--- src/rtl/dh_pkg.sv ---
// dh_pkg: shared constants and FSM state encoding for the modular exponentiation datapath.
package dh_pkg;

    localparam int DH_W  = 100;
    localparam int DH_EW = 101;

    typedef enum logic [2:0] {
        IDLE,
        PREP,
        MUL,
        SQR,
        NEXT,
        DONE
    } modexp_state_t;

endpackage

--- src/rtl/mod_mult_interleaved.sv ---
// mod_mult_interleaved: y = a*b mod p, MSB-first interleaved shift-add with two
// conditional subtracts per step, so no full product or divider is ever built.
// b must already be reduced below p; a may hold any W-bit value.
module mod_mult_interleaved
    import dh_pkg::*;
#(
    parameter int W = DH_W
) (
    input  logic         clk,
    input  logic         rst,
    input  logic         start,
    input  logic [W-1:0] a,
    input  logic [W-1:0] b,
    input  logic [W-1:0] p,
    output logic         busy,
    output logic         done,
    output logic [W-1:0] y
);

    localparam int CW = $clog2(W + 1);

    logic [W-1:0] a_sh;
    logic [W-1:0] b_reg;
    logic [W-1:0] p_reg;
    logic [W+1:0] acc;
    logic [CW-1:0] cnt;
    logic [W+1:0] p_ext;
    logic [W+1:0] dbl_add;
    logic [W+1:0] sub1;
    logic [W+1:0] sub2;

    // One interleaved step: double, add b if the current a bit is set, then pull back below p.
    always_comb begin
        p_ext   = {2'b00, p_reg};
        dbl_add = (acc << 1) + (a_sh[W-1] ? {2'b00, b_reg} : '0);
        sub1    = (dbl_add >= p_ext) ? (dbl_add - p_ext) : dbl_add;
        sub2    = (sub1 >= p_ext) ? (sub1 - p_ext) : sub1;
    end

    assign y = acc[W-1:0];

    // Load operands on start, then walk the W bits of a; done pulses with the last step.
    always_ff @(posedge clk or posedge rst) begin
        if (rst) begin
            a_sh  <= '0;
            b_reg <= '0;
            p_reg <= '0;
            acc   <= '0;
            cnt   <= '0;
            busy  <= 1'b0;
            done  <= 1'b0;
        end else begin
            done <= 1'b0;
            if (start && !busy) begin
                a_sh  <= a;
                b_reg <= b;
                p_reg <= p;
                acc   <= '0;
                cnt   <= CW'(W);
                busy  <= 1'b1;
            end else if (busy) begin
                acc  <= sub2;
                a_sh <= a_sh << 1;
                cnt  <= cnt - CW'(1);
                if (cnt == CW'(1)) begin
                    busy <= 1'b0;
                    done <= 1'b1;
                end
            end
        end
    end

endmodule

--- src/rtl/modexp_param.sv ---
// modexp_param: result = base^exp mod prime, right-to-left square-and-multiply
// on top of the interleaved modular multiplier, with an optional constant-time mode.
module modexp_param
    import dh_pkg::*;
#(
    parameter int W          = DH_W,
    parameter int EW         = DH_EW,
    parameter int CONST_TIME = 1
) (
    input  logic          clk,
    input  logic          rst,
    input  logic          start,
    input  logic [W-1:0]  base,
    input  logic [EW-1:0] exp_in,
    input  logic [W-1:0]  prime,
    output logic          busy,
    output logic          done,
    output logic [W-1:0]  result,
    output logic          err
);

    localparam int IW = $clog2(EW + 1);
    localparam logic [IW-1:0] LAST_IDX = IW'(EW);

    modexp_state_t state;

    logic [W-1:0]  base_reg;
    logic [EW-1:0] exp_reg;
    logic [W-1:0]  prime_reg;
    logic [W-1:0]  r_reg;
    logic [W-1:0]  b_reg;
    logic [IW-1:0] idx;

    logic          mm_start;
    logic [W-1:0]  mm_a;
    logic [W-1:0]  mm_b;
    logic          mm_busy;
    logic          mm_done;
    logic [W-1:0]  mm_y;
    logic          mm_finished;

    logic [IW-1:0] sel_idx;
    logic [EW-1:0] rem;
    logic          cur_bit;
    logic          at_end;
    logic          do_mul;

    mod_mult_interleaved #(
        .W (W)
    ) u_mm (
        .clk   (clk),
        .rst   (rst),
        .start (mm_start),
        .a     (mm_a),
        .b     (mm_b),
        .p     (prime_reg),
        .busy  (mm_busy),
        .done  (mm_done),
        .y     (mm_y)
    );

    assign mm_finished = mm_done && !mm_busy;

    // Operand routing: PREP reduces base via base*1, MUL forms R*B, SQR forms B*B.
    always_comb begin
        mm_a = r_reg;
        mm_b = b_reg;
        case (state)
            PREP:    begin mm_a = base_reg; mm_b = W'(1); end
            SQR:     mm_a = b_reg;
            default: ;
        endcase
    end

    // Bit-advance decision, evaluated on the completing edge so stepping to the next bit costs no cycle.
    always_comb begin
        sel_idx = idx;
        if (state == PREP) begin
            sel_idx = '0;
        end else if (state == SQR) begin
            sel_idx = idx + IW'(1);
        end
        rem     = exp_reg >> sel_idx;
        cur_bit = rem[0];
        at_end  = (sel_idx == LAST_IDX) || ((CONST_TIME == 0) && (rem == '0));
        do_mul  = (CONST_TIME != 0) || rem[0];
    end

    // Main FSM: latch operands, issue one multiply per state, publish R on completion.
    always_ff @(posedge clk or posedge rst) begin
        if (rst) begin
            state     <= IDLE;
            busy      <= 1'b0;
            done      <= 1'b0;
            result    <= '0;
            err       <= 1'b0;
            base_reg  <= '0;
            exp_reg   <= '0;
            prime_reg <= '0;
            r_reg     <= '0;
            b_reg     <= '0;
            idx       <= '0;
            mm_start  <= 1'b0;
        end else begin
            done     <= 1'b0;
            mm_start <= 1'b0;
            case (state)
                IDLE: begin
                    if (start) begin
                        base_reg  <= base;
                        exp_reg   <= exp_in;
                        prime_reg <= prime;
                        idx       <= '0;
                        err       <= 1'b0;
                        busy      <= 1'b1;
                        mm_start  <= (prime != '0);
                        state     <= PREP;
                    end
                end
                PREP: begin
                    if (prime_reg == '0) begin
                        r_reg <= '0;
                        state <= DONE;
                    end else if (mm_finished) begin
                        b_reg <= mm_y;
                        r_reg <= (prime_reg == W'(1)) ? '0 : W'(1);
                        if (at_end) begin
                            state <= DONE;
                        end else begin
                            mm_start <= 1'b1;
                            state    <= do_mul ? MUL : SQR;
                        end
                    end
                end
                MUL: begin
                    if (mm_finished) begin
                        if (cur_bit) begin
                            r_reg <= mm_y;
                        end
                        mm_start <= 1'b1;
                        state    <= SQR;
                    end
                end
                SQR: begin
                    if (mm_finished) begin
                        b_reg <= mm_y;
                        idx   <= idx + IW'(1);
                        if (at_end) begin
                            state <= DONE;
                        end else begin
                            mm_start <= 1'b1;
                            state    <= do_mul ? MUL : SQR;
                        end
                    end
                end
                DONE: begin
                    result <= r_reg;
                    err    <= (prime_reg == '0);
                    done   <= 1'b1;
                    busy   <= 1'b0;
                    state  <= IDLE;
                end
                default: state <= IDLE;
            endcase
        end
    end

endmodule
--- config.mk ---
export PLATFORM = asap7
export DESIGN_NAME = modexp_param
export DESIGN_NICKNAME = d
export VERILOG_FILES = /design/src/rtl/dh_pkg.sv /design/src/rtl/mod_mult_interleaved.sv /design/src/rtl/modexp_param.sv
export SDC_FILE = /design/constraint.sdc
export NUM_CORES = 2
export LEC_CHECK = 0
export BUFFER_PORTS_ARGS = -buffer_cell BUFx2_ASAP7_75t_R
export CORE_MARGIN = 1
export CORE_UTILIZATION = 63
export CORNER = TC
export DETAILED_ROUTE_END_ITERATION = 6
export GPL_ROUTABILITY_DRIVEN = 0
export PLACE_DENSITY = 0.89
export SYNTH_ARGS = -nofsm -noshare
export SYNTH_HDL_FRONTEND = slang
export SYNTH_SLANG_ARGS = --single-unit
--- constraint.sdc ---
# times in ps, capacitances in fF
create_clock -name clk -period 4780 [get_ports clk]
set_input_delay 717 -clock clk [delete_from_list [all_inputs] [get_ports clk]]
set_output_delay 717 -clock clk [all_outputs]
set_load 5 [all_outputs]
Word level (Yosys, flattened, before mapping)
Index checks and enable logic that the tools add are counted.
{"block": "word_totals", "reg_bits": 1025, "out_inout_bits": 103, "elab_cells": 105}
{"block": "classes", "n_addsub": 5, "magnitude_cmp": 2, "n_eq_ne": 13, "n_shift": 1, "muxes": 48, "n_reduce_logical": 17}
{"op": "$mux 100", "n": 10}
{"op": "$pmux 100 s2", "n": 3}
{"op": "$mux 101", "n": 3}
{"op": "$ge 102x100->1", "n": 2}
{"op": "$add 102x100->102", "n": 1}
{"op": "$mux 102", "n": 1}
{"op": "$sub 102x100->102", "n": 1}
{"op": "$shr 101x7->1", "n": 1}
{"op": "$sub 101x100->101", "n": 1}
{"op": "$eq 100x1->1 const B", "n": 1}
{"op": "$logic_not 100->1", "n": 1}
{"op": "$reduce_bool 100->1", "n": 1}
{"op": "$mux 7", "n": 6}
{"op": "$mux 1", "n": 15}
{"op": "$mux 3", "n": 5}
{"op": "$pmux 7 s2", "n": 1}
{"op": "$pmux 3 s4", "n": 1}
{"op": "$ne 2x2->1 const B", "n": 5}
{"op": "$reduce_bool 2->1", "n": 5}
{"op": "$reduce_and 2->1", "n": 4}
{"op": "$add 7x1->7 const B", "n": 1}
{"op": "$eq 7x1->1 const B", "n": 1}
{"op": "$eq 7x7->1 const B", "n": 1}
{"op": "$sub 7x1->7 const B", "n": 1}
{"op": "other kinds (11)", "n": 14}

Longest topological paths before layout
{"block": "depth", "word_depth": 8, "mapped_depth": 50}

Hierarchy
Synthesis repeated with hierarchy kept, for this count alone.
{"block": "hier_totals", "cells_unflattened": 10037, "area_unflattened_um2": 1303.160}
{"module": "mod_mult_interleaved", "n_inst": 1, "cells_each": 6788, "area_per_inst_um2": 838.233, "seq_area_each_um2": 155.423}
{"module": "modexp_param", "n_inst": 1, "cells_each": 3249, "area_per_inst_um2": 464.927, "seq_area_each_um2": 233.134}

Least setup slack after synthesis
OpenSTA, ideal clock, no wires.
{"block": "synth_timing", "path_kind": "register to register", "start": "register u_mm.a_sh[99]", "end": "register u_mm.acc[2]", "arrival_ps": 1426.6, "t_required_ps": 4753.2, "slack_ps": 3326.7, "stages_incl_launch_ff": 50, "path_buffers": 7, "cell_sequence": "DFFASRHQNx1 BUFx6f BUFx12f BUFx3 BUFx3 BUFx3 OAI21x1 AND2x2 INVx1 FAx1 INVx1 OA31x2 OR3x1 AOI221x1 OR3x2 OA31x2 AO211x2 AO211x2 [14 not listed] MAJx2 OA21x2 OA211x2 OA21x2 OA21x2 OA21x2 OA211x2 OA21x2 OA21x2 OA211x2 OA21x2 OR2x2 BUFx6f AO32x1 OR2x2 AO221x1 XNOR2x1 OAI22x1"}
{"block": "synth_between", "elab_chain_len": 8}
{"element": "from (decl)", "line": "mod_mult_interleaved.sv:22", "source": "logic [W-1:0] a_sh;"}
{"element": "from (signal assigned)", "line": "mod_mult_interleaved.sv:63", "source": "a_sh <= a_sh << 1;"}
{"element": "$mux 100 *", "line": "mod_mult_interleaved.sv:35", "source": "dbl_add = (acc << 1) + (a_sh[W-1] ? {2'b00, b_reg} : '0);"}
{"element": "$add 102x100->102 *", "line": "mod_mult_interleaved.sv:35"}
{"element": "$sub 102x100->102 or $ge 102x100->1 (tied branches)", "line": "mod_mult_interleaved.sv:36", "source": "sub1 = (dbl_add >= p_ext) ? (dbl_add - p_ext) : dbl_add;"}
{"element": "$mux 102 *", "line": "mod_mult_interleaved.sv:36"}
{"element": "$sub 101x100->101 or $ge 102x100->1 (tied branches)", "line": "mod_mult_interleaved.sv:37", "source": "sub2 = (sub1 >= p_ext) ? (sub1 - p_ext) : sub1;"}
{"element": "$mux 101 *", "line": "mod_mult_interleaved.sv:37"}
{"element": "$mux 101 *", "line": "mod_mult_interleaved.sv:61", "source": "end else if (busy) begin"}
{"element": "$mux 101 *", "line": "mod_mult_interleaved.sv:54", "source": "if (start && !busy) begin"}
{"element": "to (signal assigned)", "line": "mod_mult_interleaved.sv:62", "source": "acc <= sub2;"}
{"element": "to (decl)", "line": "mod_mult_interleaved.sv:25", "source": "logic [W+1:0] acc;"}
Mark *: on every way between the ends. The rest lies on a longest branch, timed or not. The select of a mux whose other input is x is not followed.
A chain may end at the register's enable or synchronous reset.

Worst setup path after layout
{"block": "layout_timing", "start": "register u_mm.a_sh[99]", "end": "register u_mm.acc[95]"}
Same word-level chain as after synthesis.

==> metrics.md <==
| Metric | Value |
|---|---|
| CTS Buf Count | between 50 and 60 |
| Synth warnings | 1 |
| Number of global-route vias before repair | 91700 |
| Setup TNS Final | 0 ps |
| RSZ-0062 raised after global routing | no |
| Gr usage total | 0.190 |
| Post-synthesis xor/xnor area fraction | 0.103 |
| Ant diodes | 0 |
| Overflow after GRT | 0 |
| FILL cells | between 9000 and 10000 |
| Post-synthesis async set-or-reset flop share | 1.00 |
| Mapped Cells | approximately 9800 |
| Share of the synthesized area in the top cell type | 0.297 |
| Post-route DRC | 0 |
| Iteration-0 DRC Markers | around 3000 |
| Final Max Slew Viols | approximately 150 |
| DP Cell Count | 11000 |
| Critical Setup Path Class | reg2reg |
| Worst hold-check path type | reg2reg |
| Die Wd | between 40 and 50 um |
| Seq. cell area | just under 400 um^2 |
| Critical Path End Type | register |
| CTS Buffer Depth | 3 |
| Multi-input logic area | roughly 840 um^2 |
| Compound-gate portion of the synthesized area | 0.291 |
| Synthesized flop and latch total | between 1000 and 1500 |
| Die span in y | 47.6 um |
| Relative slew slack | -0.385 |
| Final worst path period share | 0.408 |
| Post-CTS Setup Inserts | 0 |
| Most frequent CP cell | OA21x2 |
| Top Ports | 407 |
| Layout Area Growth over Synthesis | 5.57% |
| Minimum clock period | around 2000 ps |
| Post-cts resize count | 0 |
| Yosys cell types | 56 |
| Final Hold Fails | 0 |
| Site Rows | 168 |
| Nets | approximately 11000 |
| Status | finished, violations left |
| Routed WL | around 38000 um |
| Crit Path Max Fanout | 73 |
| Yosys top cell by area | DFFASRHQNx1 |
| P_leak | 1290 nW |
| Core area | about 2100 um^2 |
| Port Buffer Count | 406 |
| CP Data Required Time | 4850 ps |
| Simple-gate share of the synthesized area | 0.232 |
| CTS Hold Bufs | 0 |
| Post-route antenna net violation count | 0 |
| Top post-synthesis cells by area | DFFASRHQNx1, XNOR2x2, OA21x2, NAND2x1, AO21x1 |
| Maximum capacitance violations | 0 |
| Final setup viols | 0 |
| Final HPWL from detailed placement | just under 30000 um |
| Fmax | between 500 and 600 MHz |
| Top_reg_cell synth | DFFASRHQNx1 |
| Worst vdd ir | approximately 380 uV |
| Most frequent cells in the layout | DFFASRHQNx1, TIEHIx1, OA21x2, NAND2x1, AO21x1 |
| Power Density | around 340 nW/um^2 |
| Clk sink count | 1025 |
| Mapped Area | roughly 1300 um^2 |
| Share of cells above drive strength 1 | 0.375 |
| CTS tree | done |
| Crit start category | register |
| Sequential-to-total area share from yosys stat | 0.297 |
| First drt pass iteration count | 5 |
| Via Count | between 100k and 150k |
| WL/cell | 3.37 um |
| CP max stage cell | BUFx3 |
| Area of the die | about 2300 um^2 |
| Worst skew pair latency | ~110 ps |
| Crit path DAT | ~2000 ps |
| CTS H-tree depth | 2 |
| Failing checks | slew limit |
| Worst-margin pin slew | 443 ps |
| Largest family of logic cells by synthesized area | compound AO/OA/AOI/OAI gates |
| Max incr delay on CP | approximately 110 ps |
| Final Non-Filler Cells | 11200 |
| Post-synthesis adder-cell area fraction | 0.0182 |
| Average size of a mapped cell | ~0.13 um^2 |
| Clk_skew | roughly 21 ps |
| Initial Util | 0.634 |
| First-pass GRT wire length | between 50000 and 60000 um |
| Largest net degree at the start of global routing | around 190 |
| Routed vias/inst | approximately 9.3 |
| Root Driver | BUFx16f |
| Clock slew at reported path FFs | roughly 21 ps |
## final timing paths
kind                               start              to  slack [ps]  depth (start not counted)
max                        u_mm.a_sh[99]    u_mm.acc[95]        2827                         41
min                            b_reg[49]  u_mm.b_reg[49]          53                          1
max reg2reg                u_mm.a_sh[99]    u_mm.acc[95]        2827                         41
min reg2reg                    b_reg[49]  u_mm.b_reg[49]          53                          1
max in group asynchronous            rst  u_mm.p_reg[84]        3660                          6
min in group asynchronous            rst     exp_reg[50]         622                          2
## power by group
group	switching (mW)	internal, mW	total, mW	leakage [nW]
Combinational	0.0213	0.0225	0.0448	1070
Sequential	0.00868	0.181	0.190	166
Clock	0.0992	0.130	0.229	47.5
## per-stage QoR
stage	util	setup WS [ps]	instance area, um^2	hold slack [ps]	power, mW
2_1_floorplan	-	1182	1350	54.7	0.234
3_3_place_gp	0.653	2933	1350	56.7	0.238
3_5_place_dp	0.653	2905	1350	57.1	0.238
4_1_cts	0.668	2883	1380	54.5	0.462
5_1_grt	0.669	2805	1380	58.1	0.473
6_report	0.669	2827	1380	52.5	0.464
## cell usage after synthesis (45+ instances only)
cell         count
OR4x1          170
OA31x2          70
OR2x2          241
AND4x1         165
NAND2x1        932
OA22x2          49
OAI22x1        124
AO21x1         805
XNOR2x2        619
BUFx3           45
AO221x1        103
AO22x1         104
NOR2x1         223
BUFx2          628
XOR2x2         214
OAI21x1        297
AO32x1          91
NAND3x1         68
AOI211x1        47
AND2x2         762
OA21x2         945
AND3x1         355
MAJx2          178
OA211x2        212
AOI21x1        263
DFFASRHQNx1   1025
INVx1          480
OR3x1          290
## area by class of cell
type | instances | area share
Timing Repair Buffer | 476 | 0.0281
Clock buffer | 79 | 0.0196
Tie cell | 1025 | 0.0325
Clock inverter | 25 | 0.00328
Tap cell | 421 | 0.00889
Inverter | 480 | 0.0153
Multi-Input combinational cell | 7625 | 0.611
Sequential cell | 1025 | 0.281
## worst max-delay path: cells and delay by family, from the launching register on
kind | cells | cell delay [ps]
flip-flops | 1 | 72
buffers and inverters | 5 | 405
AO/OA/AOI/OAI | 17 | 547
adder cells (fa/ha/maj) | 2 | 77
XOR/XNOR | 3 | 119
AND/OR/NAND/NOR | 14 | 565
## logic make-up after synthesis
family	Yosys count
adder cells (fa/ha/maj)	180
buffers and inverters	1184
XOR/XNOR	841
AND/OR/NAND/NOR	3310
other	1
flip-flops	1025
AO/OA/AOI/OAI	3294
## per-layer routing
layer / wire, um / GRT usage / part of all wire
M2: 9610 / 0.369 / 0.26
M3: 19100 / 0.410 / 0.51
M4: 5480 / 0.0503 / 0.15
M5: 3110 / 0.0948 / 0.083
M6: 50 / 0.000734 / 0.0013
M7: 174 / 0.00735 / 0.0046
(Power assumes the default switching activity.)
